--- config.mk ---
export PLATFORM = ihp-sg13g2
export DESIGN_NAME = fetch_buffer_flat
export DESIGN_NICKNAME = d
export VERILOG_FILES = /design/src/rtl/fetch_pkg.sv /design/src/rtl/fetch_buffer_if.sv /design/src/rtl/fetch_queue_mem.sv /design/src/rtl/fetch_buffer.sv /design/src/flat_wrapper.sv
export SDC_FILE = /design/constraint.sdc
export NUM_CORES = 2
export LEC_CHECK = 0
export BUFFER_PORTS_ARGS = -buffer_cell sg13g2_buf_1
export CORE_MARGIN = 22
export CORE_UTILIZATION = 61
export DETAILED_ROUTE_END_ITERATION = 10
export GPL_ROUTABILITY_DRIVEN = 1
export GPL_TIMING_DRIVEN = 1
export PLACE_DENSITY = 0.83
export SYNTH_ARGS = -nofsm -noshare
export SYNTH_HDL_FRONTEND = slang
export SYNTH_SLANG_ARGS = --single-unit
--- constraint.sdc ---
create_clock -name clk -period 2 [get_ports clk]
set_input_delay 0.3 -clock clk [delete_from_list [all_inputs] [get_ports clk]]
set_output_delay 0.3 -clock clk [all_outputs]
set_load 0.005 [all_outputs]
--- src/rtl/fetch_pkg.sv ---
// Shared constants for the instruction fetch buffer.
// Entry layout is {pc, inst, cookie, exc}, MSB to LSB.
package fetch_pkg;

    localparam int PC_WIDTH   = 32;
    localparam int INST_WIDTH = 32;
    localparam int DATA_WIDTH = 64;
    localparam int EXC_WIDTH  = 7;
    localparam int NUM_SLOTS  = 2;

    localparam logic [EXC_WIDTH-1:0] EXC_NONE = '0;

endpackage

--- src/rtl/fetch_buffer_if.sv ---
// Fetch buffer handshake bundle: cache response side in, decode side out.
// master = cache/decode environment, slave = the fetch buffer itself.
interface fetch_buffer_if
    import fetch_pkg::*;
#(
    parameter int COOKIE_WIDTH = 32
);
    logic                    in_valid;
    logic [PC_WIDTH-1:0]     in_pc;
    logic [DATA_WIDTH-1:0]   in_data;
    logic [COOKIE_WIDTH-1:0] in_cookie;
    logic [EXC_WIDTH-1:0]    in_exception;
    logic                    fetch_ready;

    logic [NUM_SLOTS-1:0]    out_valid;
    logic [PC_WIDTH-1:0]     out_pc0;
    logic [PC_WIDTH-1:0]     out_pc1;
    logic [INST_WIDTH-1:0]   out_inst0;
    logic [INST_WIDTH-1:0]   out_inst1;
    logic [COOKIE_WIDTH-1:0] out_cookie0;
    logic [COOKIE_WIDTH-1:0] out_cookie1;
    logic [EXC_WIDTH-1:0]    out_exc0;
    logic [EXC_WIDTH-1:0]    out_exc1;
    logic [NUM_SLOTS-1:0]    out_ready;

    modport master (
        output in_valid, in_pc, in_data, in_cookie, in_exception,
        input  fetch_ready,
        input  out_valid, out_pc0, out_pc1, out_inst0, out_inst1,
        input  out_cookie0, out_cookie1, out_exc0, out_exc1,
        output out_ready
    );

    modport slave (
        input  in_valid, in_pc, in_data, in_cookie, in_exception,
        output fetch_ready,
        output out_valid, out_pc0, out_pc1, out_inst0, out_inst1,
        output out_cookie0, out_cookie1, out_exc0, out_exc1,
        input  out_ready
    );

endinterface

--- src/rtl/fetch_queue_mem.sv ---
// Entry storage: two write ports (tail, tail+1) and two async reads.
// Ports: clk, we*/waddr*/wdata* writes, raddr*/rdata* reads.
module fetch_queue_mem #(
    parameter int  DEPTH   = 8,
    parameter type entry_t = logic,
    localparam int PW      = $clog2(DEPTH)
) (
    input  logic          clk,
    input  logic          we0_i,
    input  logic [PW-1:0] waddr0_i,
    input  entry_t        wdata0_i,
    input  logic          we1_i,
    input  logic [PW-1:0] waddr1_i,
    input  entry_t        wdata1_i,
    input  logic [PW-1:0] raddr0_i,
    input  logic [PW-1:0] raddr1_i,
    output entry_t        rdata0_o,
    output entry_t        rdata1_o
);

    entry_t mem_q [DEPTH];

    // Contents are don't-care after reset; validity lives in count.
    always_ff @(posedge clk) begin
        if (we0_i) mem_q[waddr0_i] <= wdata0_i;
        if (we1_i) mem_q[waddr1_i] <= wdata1_i;
    end

    assign rdata0_o = mem_q[raddr0_i];
    assign rdata1_o = mem_q[raddr1_i];

endmodule

--- src/rtl/fetch_buffer.sv ---
// Instruction fetch queue: splits 64-bit cache packets into 32-bit entries.
// Ports: clk, rst, flush, fb (slave bundle), overflow_err (sticky).
module fetch_buffer
    import fetch_pkg::*;
#(
    parameter int DEPTH        = 8,
    parameter int COOKIE_WIDTH = 32
) (
    input  logic           clk,
    input  logic           rst,
    input  logic           flush,
    fetch_buffer_if.slave  fb,
    output logic           overflow_err
);

    localparam int PW = $clog2(DEPTH);
    localparam int CW = PW + 1;

    typedef struct packed {
        logic [PC_WIDTH-1:0]     pc;
        logic [INST_WIDTH-1:0]   inst;
        logic [COOKIE_WIDTH-1:0] cookie;
        logic [EXC_WIDTH-1:0]    exc;
    } entry_t;

    logic [PW-1:0] head_q, head_d;
    logic [PW-1:0] tail_q, tail_d;
    logic [CW-1:0] count_q, count_d;
    logic          ovf_q, ovf_d;

    logic [1:0]    n_enq;
    logic [1:0]    n_deq;
    logic [1:0]    enq_amt;
    logic [CW-1:0] space;
    logic          fits;
    logic          do_enq;
    logic [1:0]    vld;
    entry_t        wr0, wr1, rd0, rd1;

    // Faulting fetches carry no usable data, so they take one slot.
    always_comb begin
        n_enq = 2'd1;
        wr0 = '{pc: fb.in_pc, inst: fb.in_data[63:32],
                cookie: fb.in_cookie, exc: EXC_NONE};
        wr1 = '{pc: fb.in_pc + 32'd4, inst: fb.in_data[63:32],
                cookie: fb.in_cookie, exc: EXC_NONE};
        if (fb.in_exception != EXC_NONE) begin
            wr0.inst = '0;
            wr0.exc  = fb.in_exception;
        end else if (!fb.in_pc[2]) begin
            n_enq    = 2'd2;
            wr0.inst = fb.in_data[31:0];
        end
    end

    // Space is judged on the pre-dequeue count.
    assign space   = CW'(DEPTH) - count_q;
    assign fits    = space >= CW'(n_enq);
    assign do_enq  = fb.in_valid && !flush && fits;
    assign enq_amt = do_enq ? n_enq : 2'd0;

    assign vld   = {count_q >= CW'(2), count_q >= CW'(1)};
    assign n_deq = {1'b0, fb.out_ready[0] & vld[0]}
                 + {1'b0, fb.out_ready[1] & vld[1]};

    always_comb begin
        head_d  = head_q + PW'(n_deq);
        tail_d  = tail_q + PW'(enq_amt);
        count_d = count_q + CW'(enq_amt) - CW'(n_deq);
        ovf_d   = ovf_q | (fb.in_valid && !flush && !fits);
        if (flush) begin
            head_d  = '0;
            tail_d  = '0;
            count_d = '0;
            ovf_d   = ovf_q;
        end
    end

    always_ff @(posedge clk) begin
        if (rst) begin
            head_q  <= '0;
            tail_q  <= '0;
            count_q <= '0;
            ovf_q   <= 1'b0;
        end else begin
            head_q  <= head_d;
            tail_q  <= tail_d;
            count_q <= count_d;
            ovf_q   <= ovf_d;
        end
    end

    fetch_queue_mem #(
        .DEPTH   (DEPTH),
        .entry_t (entry_t)
    ) u_mem (
        .clk      (clk),
        .we0_i    (do_enq),
        .waddr0_i (tail_q),
        .wdata0_i (wr0),
        .we1_i    (do_enq && n_enq == 2'd2),
        .waddr1_i (tail_q + PW'(1)),
        .wdata1_i (wr1),
        .raddr0_i (head_q),
        .raddr1_i (head_q + PW'(1)),
        .rdata0_o (rd0),
        .rdata1_o (rd1)
    );

    // Up to two packets may still land after fetch_ready drops.
    assign fb.fetch_ready = count_q <= CW'(DEPTH - 4);

    assign fb.out_valid   = vld;
    assign fb.out_pc0     = rd0.pc;
    assign fb.out_pc1     = rd1.pc;
    assign fb.out_inst0   = rd0.inst;
    assign fb.out_inst1   = rd1.inst;
    assign fb.out_cookie0 = rd0.cookie;
    assign fb.out_cookie1 = rd1.cookie;
    assign fb.out_exc0    = rd0.exc;
    assign fb.out_exc1    = rd1.exc;

    assign overflow_err = ovf_q;

endmodule

--- src/flat_wrapper.sv ---
// flat-port wrapper written by rule: the top's interface ports become plain ports
module fetch_buffer_flat import fetch_pkg::*;
#(
    parameter int DEPTH        = 8,
    parameter int COOKIE_WIDTH = 32
)
  (clk, rst, flush, overflow_err, fb_in_valid, fb_in_pc, fb_in_data, fb_in_cookie, fb_in_exception, fb_fetch_ready, fb_out_valid, fb_out_pc0, fb_out_pc1, fb_out_inst0, fb_out_inst1, fb_out_cookie0, fb_out_cookie1, fb_out_exc0, fb_out_exc1, fb_out_ready);
  fetch_buffer_if #(.COOKIE_WIDTH(COOKIE_WIDTH)) fb_i ();
  input  logic clk;
  input  logic rst;
  input  logic flush;
  output logic overflow_err;
  input wire logic [$bits(fb_i.in_valid)-1:0] fb_in_valid;
  input wire logic [$bits(fb_i.in_pc)-1:0] fb_in_pc;
  input wire logic [$bits(fb_i.in_data)-1:0] fb_in_data;
  input wire logic [$bits(fb_i.in_cookie)-1:0] fb_in_cookie;
  input wire logic [$bits(fb_i.in_exception)-1:0] fb_in_exception;
  output wire logic [$bits(fb_i.fetch_ready)-1:0] fb_fetch_ready;
  output wire logic [$bits(fb_i.out_valid)-1:0] fb_out_valid;
  output wire logic [$bits(fb_i.out_pc0)-1:0] fb_out_pc0;
  output wire logic [$bits(fb_i.out_pc1)-1:0] fb_out_pc1;
  output wire logic [$bits(fb_i.out_inst0)-1:0] fb_out_inst0;
  output wire logic [$bits(fb_i.out_inst1)-1:0] fb_out_inst1;
  output wire logic [$bits(fb_i.out_cookie0)-1:0] fb_out_cookie0;
  output wire logic [$bits(fb_i.out_cookie1)-1:0] fb_out_cookie1;
  output wire logic [$bits(fb_i.out_exc0)-1:0] fb_out_exc0;
  output wire logic [$bits(fb_i.out_exc1)-1:0] fb_out_exc1;
  input wire logic [$bits(fb_i.out_ready)-1:0] fb_out_ready;
  assign fb_i.in_valid = fb_in_valid;
  assign fb_i.in_pc = fb_in_pc;
  assign fb_i.in_data = fb_in_data;
  assign fb_i.in_cookie = fb_in_cookie;
  assign fb_i.in_exception = fb_in_exception;
  assign fb_fetch_ready = fb_i.fetch_ready;
  assign fb_out_valid = fb_i.out_valid;
  assign fb_out_pc0 = fb_i.out_pc0;
  assign fb_out_pc1 = fb_i.out_pc1;
  assign fb_out_inst0 = fb_i.out_inst0;
  assign fb_out_inst1 = fb_i.out_inst1;
  assign fb_out_cookie0 = fb_i.out_cookie0;
  assign fb_out_cookie1 = fb_i.out_cookie1;
  assign fb_out_exc0 = fb_i.out_exc0;
  assign fb_out_exc1 = fb_i.out_exc1;
  assign fb_i.out_ready = fb_out_ready;
  fetch_buffer #(.DEPTH(DEPTH), .COOKIE_WIDTH(COOKIE_WIDTH)) u_core (.clk(clk), .rst(rst), .flush(flush), .fb(fb_i), .overflow_err(overflow_err));
endmodule
--- ihp-sg13g2_excerpts/config.mk ---
# From ihp-sg13g2/config.mk (excerpt)
# The design's config.mk overrides what is set with ?=.
export DONT_USE_CELLS += \
sg13g2_lgcp_1 \
sg13g2_sighold \
sg13g2_slgcp_1 \
sg13g2_dfrbp_2
export IO_PLACER_V ?= Metal2
export IO_PLACER_H ?= Metal3
export CORE_MARGIN ?= 17.5
export PLACE_DENSITY ?= 0.65
export MIN_ROUTING_LAYER    ?= Metal2
export MAX_ROUTING_LAYER    ?= Metal5
--- ihp-sg13g2_excerpts/tech.lef ---
# From ihp-sg13g2/lef/sg13g2_tech.lef (excerpt)
LAYER Metal1
  TYPE ROUTING ;
  DIRECTION HORIZONTAL ;
  PITCH 0.42 ;
  WIDTH 0.16 ;
END Metal1
LAYER Metal2
  TYPE ROUTING ;
  DIRECTION VERTICAL ;
  PITCH 0.48 ;
  WIDTH 0.20 ;
END Metal2
LAYER Metal3
  TYPE ROUTING ;
  DIRECTION HORIZONTAL ;
  PITCH 0.42 ;
  WIDTH 0.20 ;
END Metal3
LAYER Metal4
  TYPE ROUTING ;
  DIRECTION VERTICAL ;
  PITCH 0.48 ;
  WIDTH 0.20 ;
END Metal4
LAYER Metal5
  TYPE ROUTING ;
  DIRECTION HORIZONTAL ;
  PITCH 0.42 ;
  WIDTH 0.20 ;
END Metal5
# From ihp-sg13g2/lef/sg13g2_stdcell.lef (excerpt)
SITE CoreSite
  CLASS CORE ;
  SIZE 0.48 BY 3.78 ;
END CoreSite
--- ihp-sg13g2_excerpts/setRC.tcl ---
# From ihp-sg13g2/setRC.tcl (excerpt)
# Resistance in kohm and capacitance in pF, per um of wire. Final timing uses extracted values instead.
set_layer_rc -layer Metal2 -resistance 2.53519E-03 -capacitance 1.69121E-04
set_layer_rc -layer Metal3 -resistance 1.54329E-03 -capacitance 1.82832E-04
set_layer_rc -layer Metal4 -resistance 6.31424E-04 -capacitance 1.66454E-04
set_layer_rc -layer Metal5 -resistance 6.84051E-04 -capacitance 8.57431E-05
set_wire_rc -signal -resistance 2.07259E-03 -capacitance 1.73072E-04
set_wire_rc -clock -resistance 2.48603E-03 -capacitance 1.44812E-04
--- ihp-sg13g2_excerpts/cells.lib ---
/* An excerpt, not the whole library; the values are those that the flow read. It holds, for a
   selection of cell families, the type with the most total area after synthesis. Some cells of the
   worst setup path after layout are included. Delay tables are given for some arcs of that path,
   cut to the rows and columns near its slews and loads. Of an arc's conditions, only those that set
   its delay on the path are kept. Everything else is left out. */
/* ihp-sg13g2/lib/sg13g2_stdcell_typ_1p20V_25C.lib */
library (sg13g2_stdcell_typ_1p20V_25C) {
  delay_model : table_lookup;
  capacitive_load_unit (1,pf);
  leakage_power_unit : "1pW";
  time_unit : "1ns";
  voltage_unit : "1V";
  nom_temperature : 25;
  nom_voltage : 1.2;
  operating_conditions (sg13g2_stdcell_typ_1p20V_25C) {
    process : 1;
    temperature : 25;
    voltage : 1.2;
  }
  lu_table_template (TIMING_DELAY_7x7ds1) {
    variable_1 : input_net_transition;
    variable_2 : total_output_net_capacitance;
  }
  cell (sg13g2_a22oi_1) {
    area : 10.8486;
    cell_leakage_power : 138.865;
    pin (Y) {
      direction : "output";
      function : "!((A1*A2)+(B1*B2))";
    }
    pin (A1) {
      direction : "input";
      capacitance : 0.00310361;
    }
    pin (A2) {
      direction : "input";
      capacitance : 0.00309569;
    }
    pin (B1) {
      direction : "input";
      capacitance : 0.00303787;
    }
    pin (B2) {
      direction : "input";
      capacitance : 0.00301539;
    }
  }
  cell (sg13g2_buf_1) {
    area : 7.2576;
    cell_leakage_power : 110.317;
    pin (X) {
      direction : "output";
      function : "A";
    }
    pin (A) {
      direction : "input";
      capacitance : 0.00226339;
    }
  }
  cell (sg13g2_buf_2) {
    area : 9.072;
    pin (X) {
      direction : "output";
      function : "A";
      timing () {
        related_pin : "A";
        timing_sense : positive_unate;
        timing_type : combinational;
        cell_rise (TIMING_DELAY_7x7ds1) {
          index_1 ("0.0186, 0.0966, 0.174");
          index_2 ("0.001, 0.0468");
          values ( \
            "0.0560683, 0.126202", \
            "0.0935084, 0.164723", \
            "0.117733, 0.190429" \
          );
        }
      }
    }
    pin (A) {
      direction : "input";
      capacitance : 0.00261926;
    }
  }
  cell (sg13g2_dfrbpq_1) {
    area : 48.9888;
    cell_leakage_power : 510.516;
    pin (Q) {
      direction : "output";
      function : "IQ";
    }
    pin (CLK) {
      direction : "input";
      capacitance : 0.00276968;
    }
    pin (D) {
      direction : "input";
      capacitance : 0.00141962;
    }
    pin (RESET_B) {
      direction : "input";
      capacitance : 0.00508666;
    }
    ff (IQ,IQN) {
      clear : "RESET_B'";
      clocked_on : "CLK";
      next_state : "D";
    }
  }
  cell (sg13g2_dfrbpq_2) {
    area : 50.8032;
    pin (Q) {
      direction : "output";
      function : "IQ";
      timing () {
        related_pin : "CLK";
        timing_sense : non_unate;
        timing_type : rising_edge;
        cell_rise (TIMING_DELAY_7x7ds1) {
          index_1 ("0.0186, 0.0966, 0.174");
          index_2 ("0.001, 0.0468, 0.078");
          values ( \
            "0.167479, 0.239245, 0.282804", \
            "0.205028, 0.276785, 0.320311", \
            "0.230715, 0.302456, 0.345941" \
          );
        }
      }
    }
    pin (CLK) {
      direction : "input";
      capacitance : 0.00277906;
    }
    pin (D) {
      direction : "input";
      capacitance : 0.00142328;
    }
    pin (RESET_B) {
      direction : "input";
      capacitance : 0.00513072;
    }
    ff (IQ,IQN) {
      clear : "RESET_B'";
      clocked_on : "CLK";
      next_state : "D";
    }
  }
  cell (sg13g2_mux2_1) {
    area : 18.144;
    cell_leakage_power : 246.339;
    pin (X) {
      direction : "output";
      function : "(!S*A0)+(S*A1)";
      timing () {
        related_pin : "S";
        timing_sense : negative_unate;
        timing_type : combinational;
        when : "(A0 * !A1)";
        cell_fall (TIMING_DELAY_7x7ds1) {
          index_1 ("0.0186, 0.0966, 0.174");
          index_2 ("0.001, 0.0234, 0.039");
          values ( \
            "0.138607, 0.204684, 0.240811", \
            "0.171992, 0.237997, 0.274246", \
            "0.193266, 0.259153, 0.295551" \
          );
        }
      }
    }
    pin (A0) {
      direction : "input";
      capacitance : 0.00278055;
    }
    pin (A1) {
      direction : "input";
      capacitance : 0.00288461;
    }
    pin (S) {
      direction : "input";
      capacitance : 0.00505031;
    }
  }
  cell (sg13g2_mux4_1) {
    area : 38.1024;
    pin (X) {
      direction : "output";
      function : "(A0*(!S0*!S1))+(A1*(S0*!S1))+(A2*(!S0*S1))+(A3*(S0*S1))";
      timing () {
        related_pin : "A2";
        timing_sense : positive_unate;
        timing_type : combinational;
        cell_fall (TIMING_DELAY_7x7ds1) {
          index_1 ("0.0186, 0.0966");
          index_2 ("0.001, 0.0234");
          values ( \
            "0.169884, 0.250933", \
            "0.201829, 0.282889" \
          );
        }
      }
    }
    pin (A0) {
      direction : "input";
      capacitance : 0.0027824;
    }
    pin (A1) {
      direction : "input";
      capacitance : 0.00275974;
    }
    pin (A2) {
      direction : "input";
      capacitance : 0.00278105;
    }
    pin (A3) {
      direction : "input";
      capacitance : 0.00284281;
    }
    pin (S0) {
      direction : "input";
      capacitance : 0.00824878;
    }
    pin (S1) {
      direction : "input";
      capacitance : 0.00501805;
    }
  }
  cell (sg13g2_nand2_1) {
    area : 7.2576;
    cell_leakage_power : 81.2456;
    pin (Y) {
      direction : "output";
      function : "!(A*B)";
    }
    pin (A) {
      direction : "input";
      capacitance : 0.00288593;
    }
    pin (B) {
      direction : "input";
      capacitance : 0.00297812;
    }
  }
}
Use of the excerpt's cells after synthesis
{"lib_cell": "dfrbpq_1", "n": 835, "area_um2": 40905.6}
{"lib_cell": "mux2_1", "n": 904, "area_um2": 16402.2}
{"lib_cell": "mux4_1", "n": 200, "area_um2": 7620.5}
{"lib_cell": "a22oi_1", "n": 395, "area_um2": 4285.2}
{"lib_cell": "nand2_1", "n": 585, "area_um2": 4245.7}
{"lib_cell": "buf_1", "n": 301, "area_um2": 2184.5}
{"lib_cell": "buf_2", "n": 94, "area_um2": 852.8}
{"lib_cell": "types not in the excerpt (30)", "n": 913, "area_um2": 9503.8}
{"lib_cell": "all cells", "n": 4227, "area_um2": 86000.3}

Worst setup path after layout, arc by arc
With extracted wires. A load is pins plus wire; the timer also models wire resistance, so a delay can differ from the table's value at that load.
{"block": "layout_path_start", "kind": "reg2out", "launch_clock_arrival_ns": 0.3537}
{"lib_cell": "dfrbpq_2", "pins": "CLK->Q", "edges": "rise->rise", "wire_delay_in_ns": 0.0000, "input_slew_ns": 0.0248, "load_pF": 0.0283, "cell_delay_ns": 0.2130}
{"lib_cell": "buf_8", "pins": "A->X", "edges": "rise->rise", "wire_delay_in_ns": 0.0003, "input_slew_ns": 0.0686, "load_pF": 0.0850, "cell_delay_ns": 0.1125}
{"lib_cell": "buf_8", "pins": "A->X", "edges": "rise->rise", "wire_delay_in_ns": 0.0016, "input_slew_ns": 0.0551, "load_pF": 0.0492, "cell_delay_ns": 0.0921}
{"lib_cell": "buf_2", "pins": "A->X", "edges": "rise->rise", "wire_delay_in_ns": 0.0015, "input_slew_ns": 0.0378, "load_pF": 0.0456, "cell_delay_ns": 0.1334}
{"lib_cell": "buf_2", "pins": "A->X", "edges": "rise->rise", "wire_delay_in_ns": 0.0008, "input_slew_ns": 0.1015, "load_pF": 0.0315, "cell_delay_ns": 0.1423}
{"lib_cell": "mux2_1", "pins": "S->X", "edges": "rise->fall", "wire_delay_in_ns": 0.0004, "input_slew_ns": 0.0746, "load_pF": 0.0122, "cell_delay_ns": 0.1955}
{"lib_cell": "mux4_1", "pins": "A2->X", "edges": "fall->fall", "wire_delay_in_ns": 0.0002, "input_slew_ns": 0.0608, "load_pF": 0.0154, "cell_delay_ns": 0.2389}
{"lib_cell": "buf_1", "pins": "A->X", "edges": "fall->fall", "wire_delay_in_ns": 0.0004, "input_slew_ns": 0.0788, "load_pF": 0.0082, "cell_delay_ns": 0.0961}
{"block": "layout_capture", "arrival_time_ns": 1.5828, "required_ns": 1.7000, "slack_ns": 0.1172}

==> flow_metrics.tcl <==
set metrics [dict create \
    outcome "complete, but fails checks" \
    violations "max-fanout violations" \
    cap_violations 0 \
    max_freq_ghz 0.5311 \
    synth_area_leaders "dfrbpq_1 (48%), mux2_1 (19%), mux4_1 (8.9%)" \
    finalClockSkew_ns 0.009256 \
    antenna_found_initial 2 \
    cts_sinks 835 \
    grt-ovfl-total 0 \
    fp.dieH_um 419.5 \
    vias_per_cell 6.709 \
    clock_path_buffers 3 \
    grt_max_degree 17 \
    drt_first_iter_violations 2806 \
    drv_slew 0 \
    synthXorXnorAreaFrac 0.005570 \
    gp_congestion 0.5548 \
    die_x_um 419.5 \
    vdd_drop_max_mv 21.08 \
    drc 0 \
    grt_pass1_wl_um 298900 \
    dr.pass1.iters 5 \
    cp.arrival_ns 1.58 \
    r2r_end "u_core.u_mem.mem_q[2][39]$_DFFE_PP_" \
    num_rows 99 \
    critPathMaxFanout 8 \
    crit_type "reg -> out" \
    power.total_mw 42.97 \
    drv_fanout 1 \
    yosysTopAreaCell "dfrbpq_1" \
    p_int_mw 35.43 \
    taps 0 \
    critPathCaptureType "output pin" \
    pwr-share-seq 0.568 \
    grt_usage 0.1450 \
    reg2reg_depth 8 \
    synth_comb_area_leader "multiplexers" \
    dp.cells 5602 \
    drive_above_1_share 0.1055 \
    design_area_um2 103600 \
    synth_top_area_frac 0.4756 \
    clk_pin_slew_ns 0.03 \
    required_ns 1.70 \
    rr_startpoint "u_core.count_q[3]$_SDFF_PP0_" \
    timing.hold.worst.class "in -> reg" \
    instances_no_fill 5733 \
    cts_root_buffer "buf_16" \
    placed_area_um2 97060 \
    synth_compound_area_frac 0.08930 \
    tightest_slew_ns 0.4235 \
    nets 5868 \
    core_um2 140500 \
    period_share 0.9414 \
    avgSynthCellArea_um2 20.35 \
    start_util 0.6124 \
    diodes 0 \
    yosysUniqueCellTypes 37 \
    setup_viol 0 \
    p_leak_nw 3149 \
    power_density_nw_per_um2 414.8 \
    switching_power_mw 7.541 \
    netlist_instances 4227 \
    dieArea_um2 176000 \
    synth_area_um2 86020 \
    htree_num_levels 4 \
    muxShareOfSynthArea 0.2793 \
    synth_simple_gate_area_frac 0.07882 \
    hold_violations 0 \
    synthMostInstantiatedCell "mux2_1" \
    area_delta_synth_final_pct 20.42 \
    portBuffers 350 \
    ys_seq_area_frac 0.4756 \
    crit_buf_inv 5 \
    fin_hold_ws_ns 0.08256 \
    combPwrFrac 0.095 \
    switching_share 0.1755 \
    post_drt_wl_per_cell_um 35.53 \
    hold_path_depth 2 \
    yosysWarnings 1 \
    ys_ff_latch 835 \
    clock_latency_ns 0.36 \
    cts_tree "done" \
    drt-total-wl_um 203700 \
    fin_crit_ns 1.883 \
    min_to "u_core.overflow_err$_SDFFE_PP0N_" \
    dp_hpwl_um 152800 \
    path_cells "buf_8 > buf_8 > buf_2 > buf_2 > mux2_1 > mux4_1 > buf_1" \
    ant_nets 0 \
    hold_start "rst" \
    slew_headroom 0.8311 \
    crit_slowest_cell "mux4_1" \
    max_stage_delay_ns 0.24 \
    start_kind "flip-flop" \
    ios 351 \
    num_vias 38470 \
    ys.flop_type "dfrbpq_1" \
    grt_pass1_vias 37890 \
    ys_top_cells_by_count "mux2_1 (904), dfrbpq_1 (835), nand2_1 (585)" \
    cts_made_buffers 122 \
    r2r_setup_slack_ns 0.15 \
    clockPowerShare 0.337 \
    path_delay_family "buffers and inverters" \
]
## layout make-up
class | instances | area (um2)
inverters | 92 | 506.2
fillers | 5450 | 36880
multi-input cells | 2778 | 39000
tie cells | 835 | 6060
repair buffers | 1063 | 11210
flip-flops and latches | 835 | 40910
clock buffers | 130 | 5897
## kinds of logic (layout without fill, tap and decap cells)
family / Yosys count / count (layout)
other: 1 / 835
muxes: 1104 / 1104
xor gates and xnor gates: 33 / 33
buffers and inverters: 613 / 1285
DFF: 835 / 835
and+or+nand+nor: 877 / 877
AOI/OAI and AO/OA: 764 / 764
## state kept, by name (all words and copies together), names as in the netlist
register and cells:
u_core.u_mem.mem_q 824, u_core.count_q 4, u_core.head_q 3, u_core.tail_q 3
u_core.overflow_err 1
## layout by cell type, fill, tap and decap left out, types with 5 or more instances in the layout
cell type,instances
buf_4,133
buf_16,140
xnor2_1,21
nor2_1,136
nor2b_1,38
buf_2,194
o21ai_1,220
and2_1,8
a22oi_1,395
nand4_1,8
nor3_2,5
nand3_1,12
dfrbpq_1,833
nand2_1,585
buf_8,110
nand2b_1,46
mux4_1,200
a21oi_1,137
xor2_1,12
inv_1,91
tiehi,835
buf_1,616
mux2_1,900
nor3_1,13
nor2_2,5
## worst register-to-register path: stages (launching register included)
cell and delay, ns:
dfrbpq_1 0.24, nor2b_2 0.14, a221oi_1 0.27, nand2_2 0.20, nor3_1 0.23, buf_1 0.23
buf_1 0.24, a22oi_1 0.12, nand2_1 0.06
## metrics by stage
step / utilization / setup TNS [ns] / setup WS [ns]
finish: 0.7374 / 0 / 0.1172
detailed placement: 0.6910 / -4.755 / -0.1253
global placement: 0.6910 / -3.555 / -0.08002
CTS: 0.7354 / 0 / 0.004129
floorplan: - / 0 / 0.3705
global route: 0.7374 / -0.03192 / -0.02538
## routing by layer
layer   global-route usage  vias to the layer above  wire (um)
Metal1                   -                    18210          -
Metal2              0.3727                    18360     105800
Metal3              0.2166                     1840      84450
Metal4            0.006816                       55      12890
Metal5                   0                        -        564
## power groups by stage
stage / Clock (mW) / Combinational (mW) / Sequential, mW
2_1_floorplan: 0 / 2.68 / 24.4
3_5_place_dp: 0 / 3.93 / 24.6
3_3_place_gp: 0 / 3.82 / 24.5
5_1_grt: 15.0 / 4.41 / 24.5
4_1_cts: 14.4 / 4.00 / 24.4
6_report: 14.5 / 4.07 / 24.4
## worst max path at each step
stage | startpoint | endpoint | depth (start not counted)
after global placement | flush | u_core.u_mem.mem_q[1][85]$_DFFE_PP_ | 12
final | u_core.head_q[1]$_SDFF_PP0_ | fb_out_pc0[14] | 7
after detailed placement | flush | u_core.u_mem.mem_q[1][96]$_DFFE_PP_ | 12
after global routing | u_core.head_q[1]$_SDFF_PP0_ | fb_out_cookie0[28] | 9
after CTS | u_core.head_q[2]$_SDFF_PP0_ | fb_out_inst0[21] | 6
after floorplan | fb_in_exception[0] | u_core.u_mem.mem_q[4][95]$_DFFE_PP_ | 12
## repair_timing
item	CTS	global route
setup endpoints to repair	195	151
hold buffers	0	0
resized for setup	113	59
pin swaps	1	0
gates cloned	0	0
setup buffers	1	0
(Power assumes the default switching activity.)
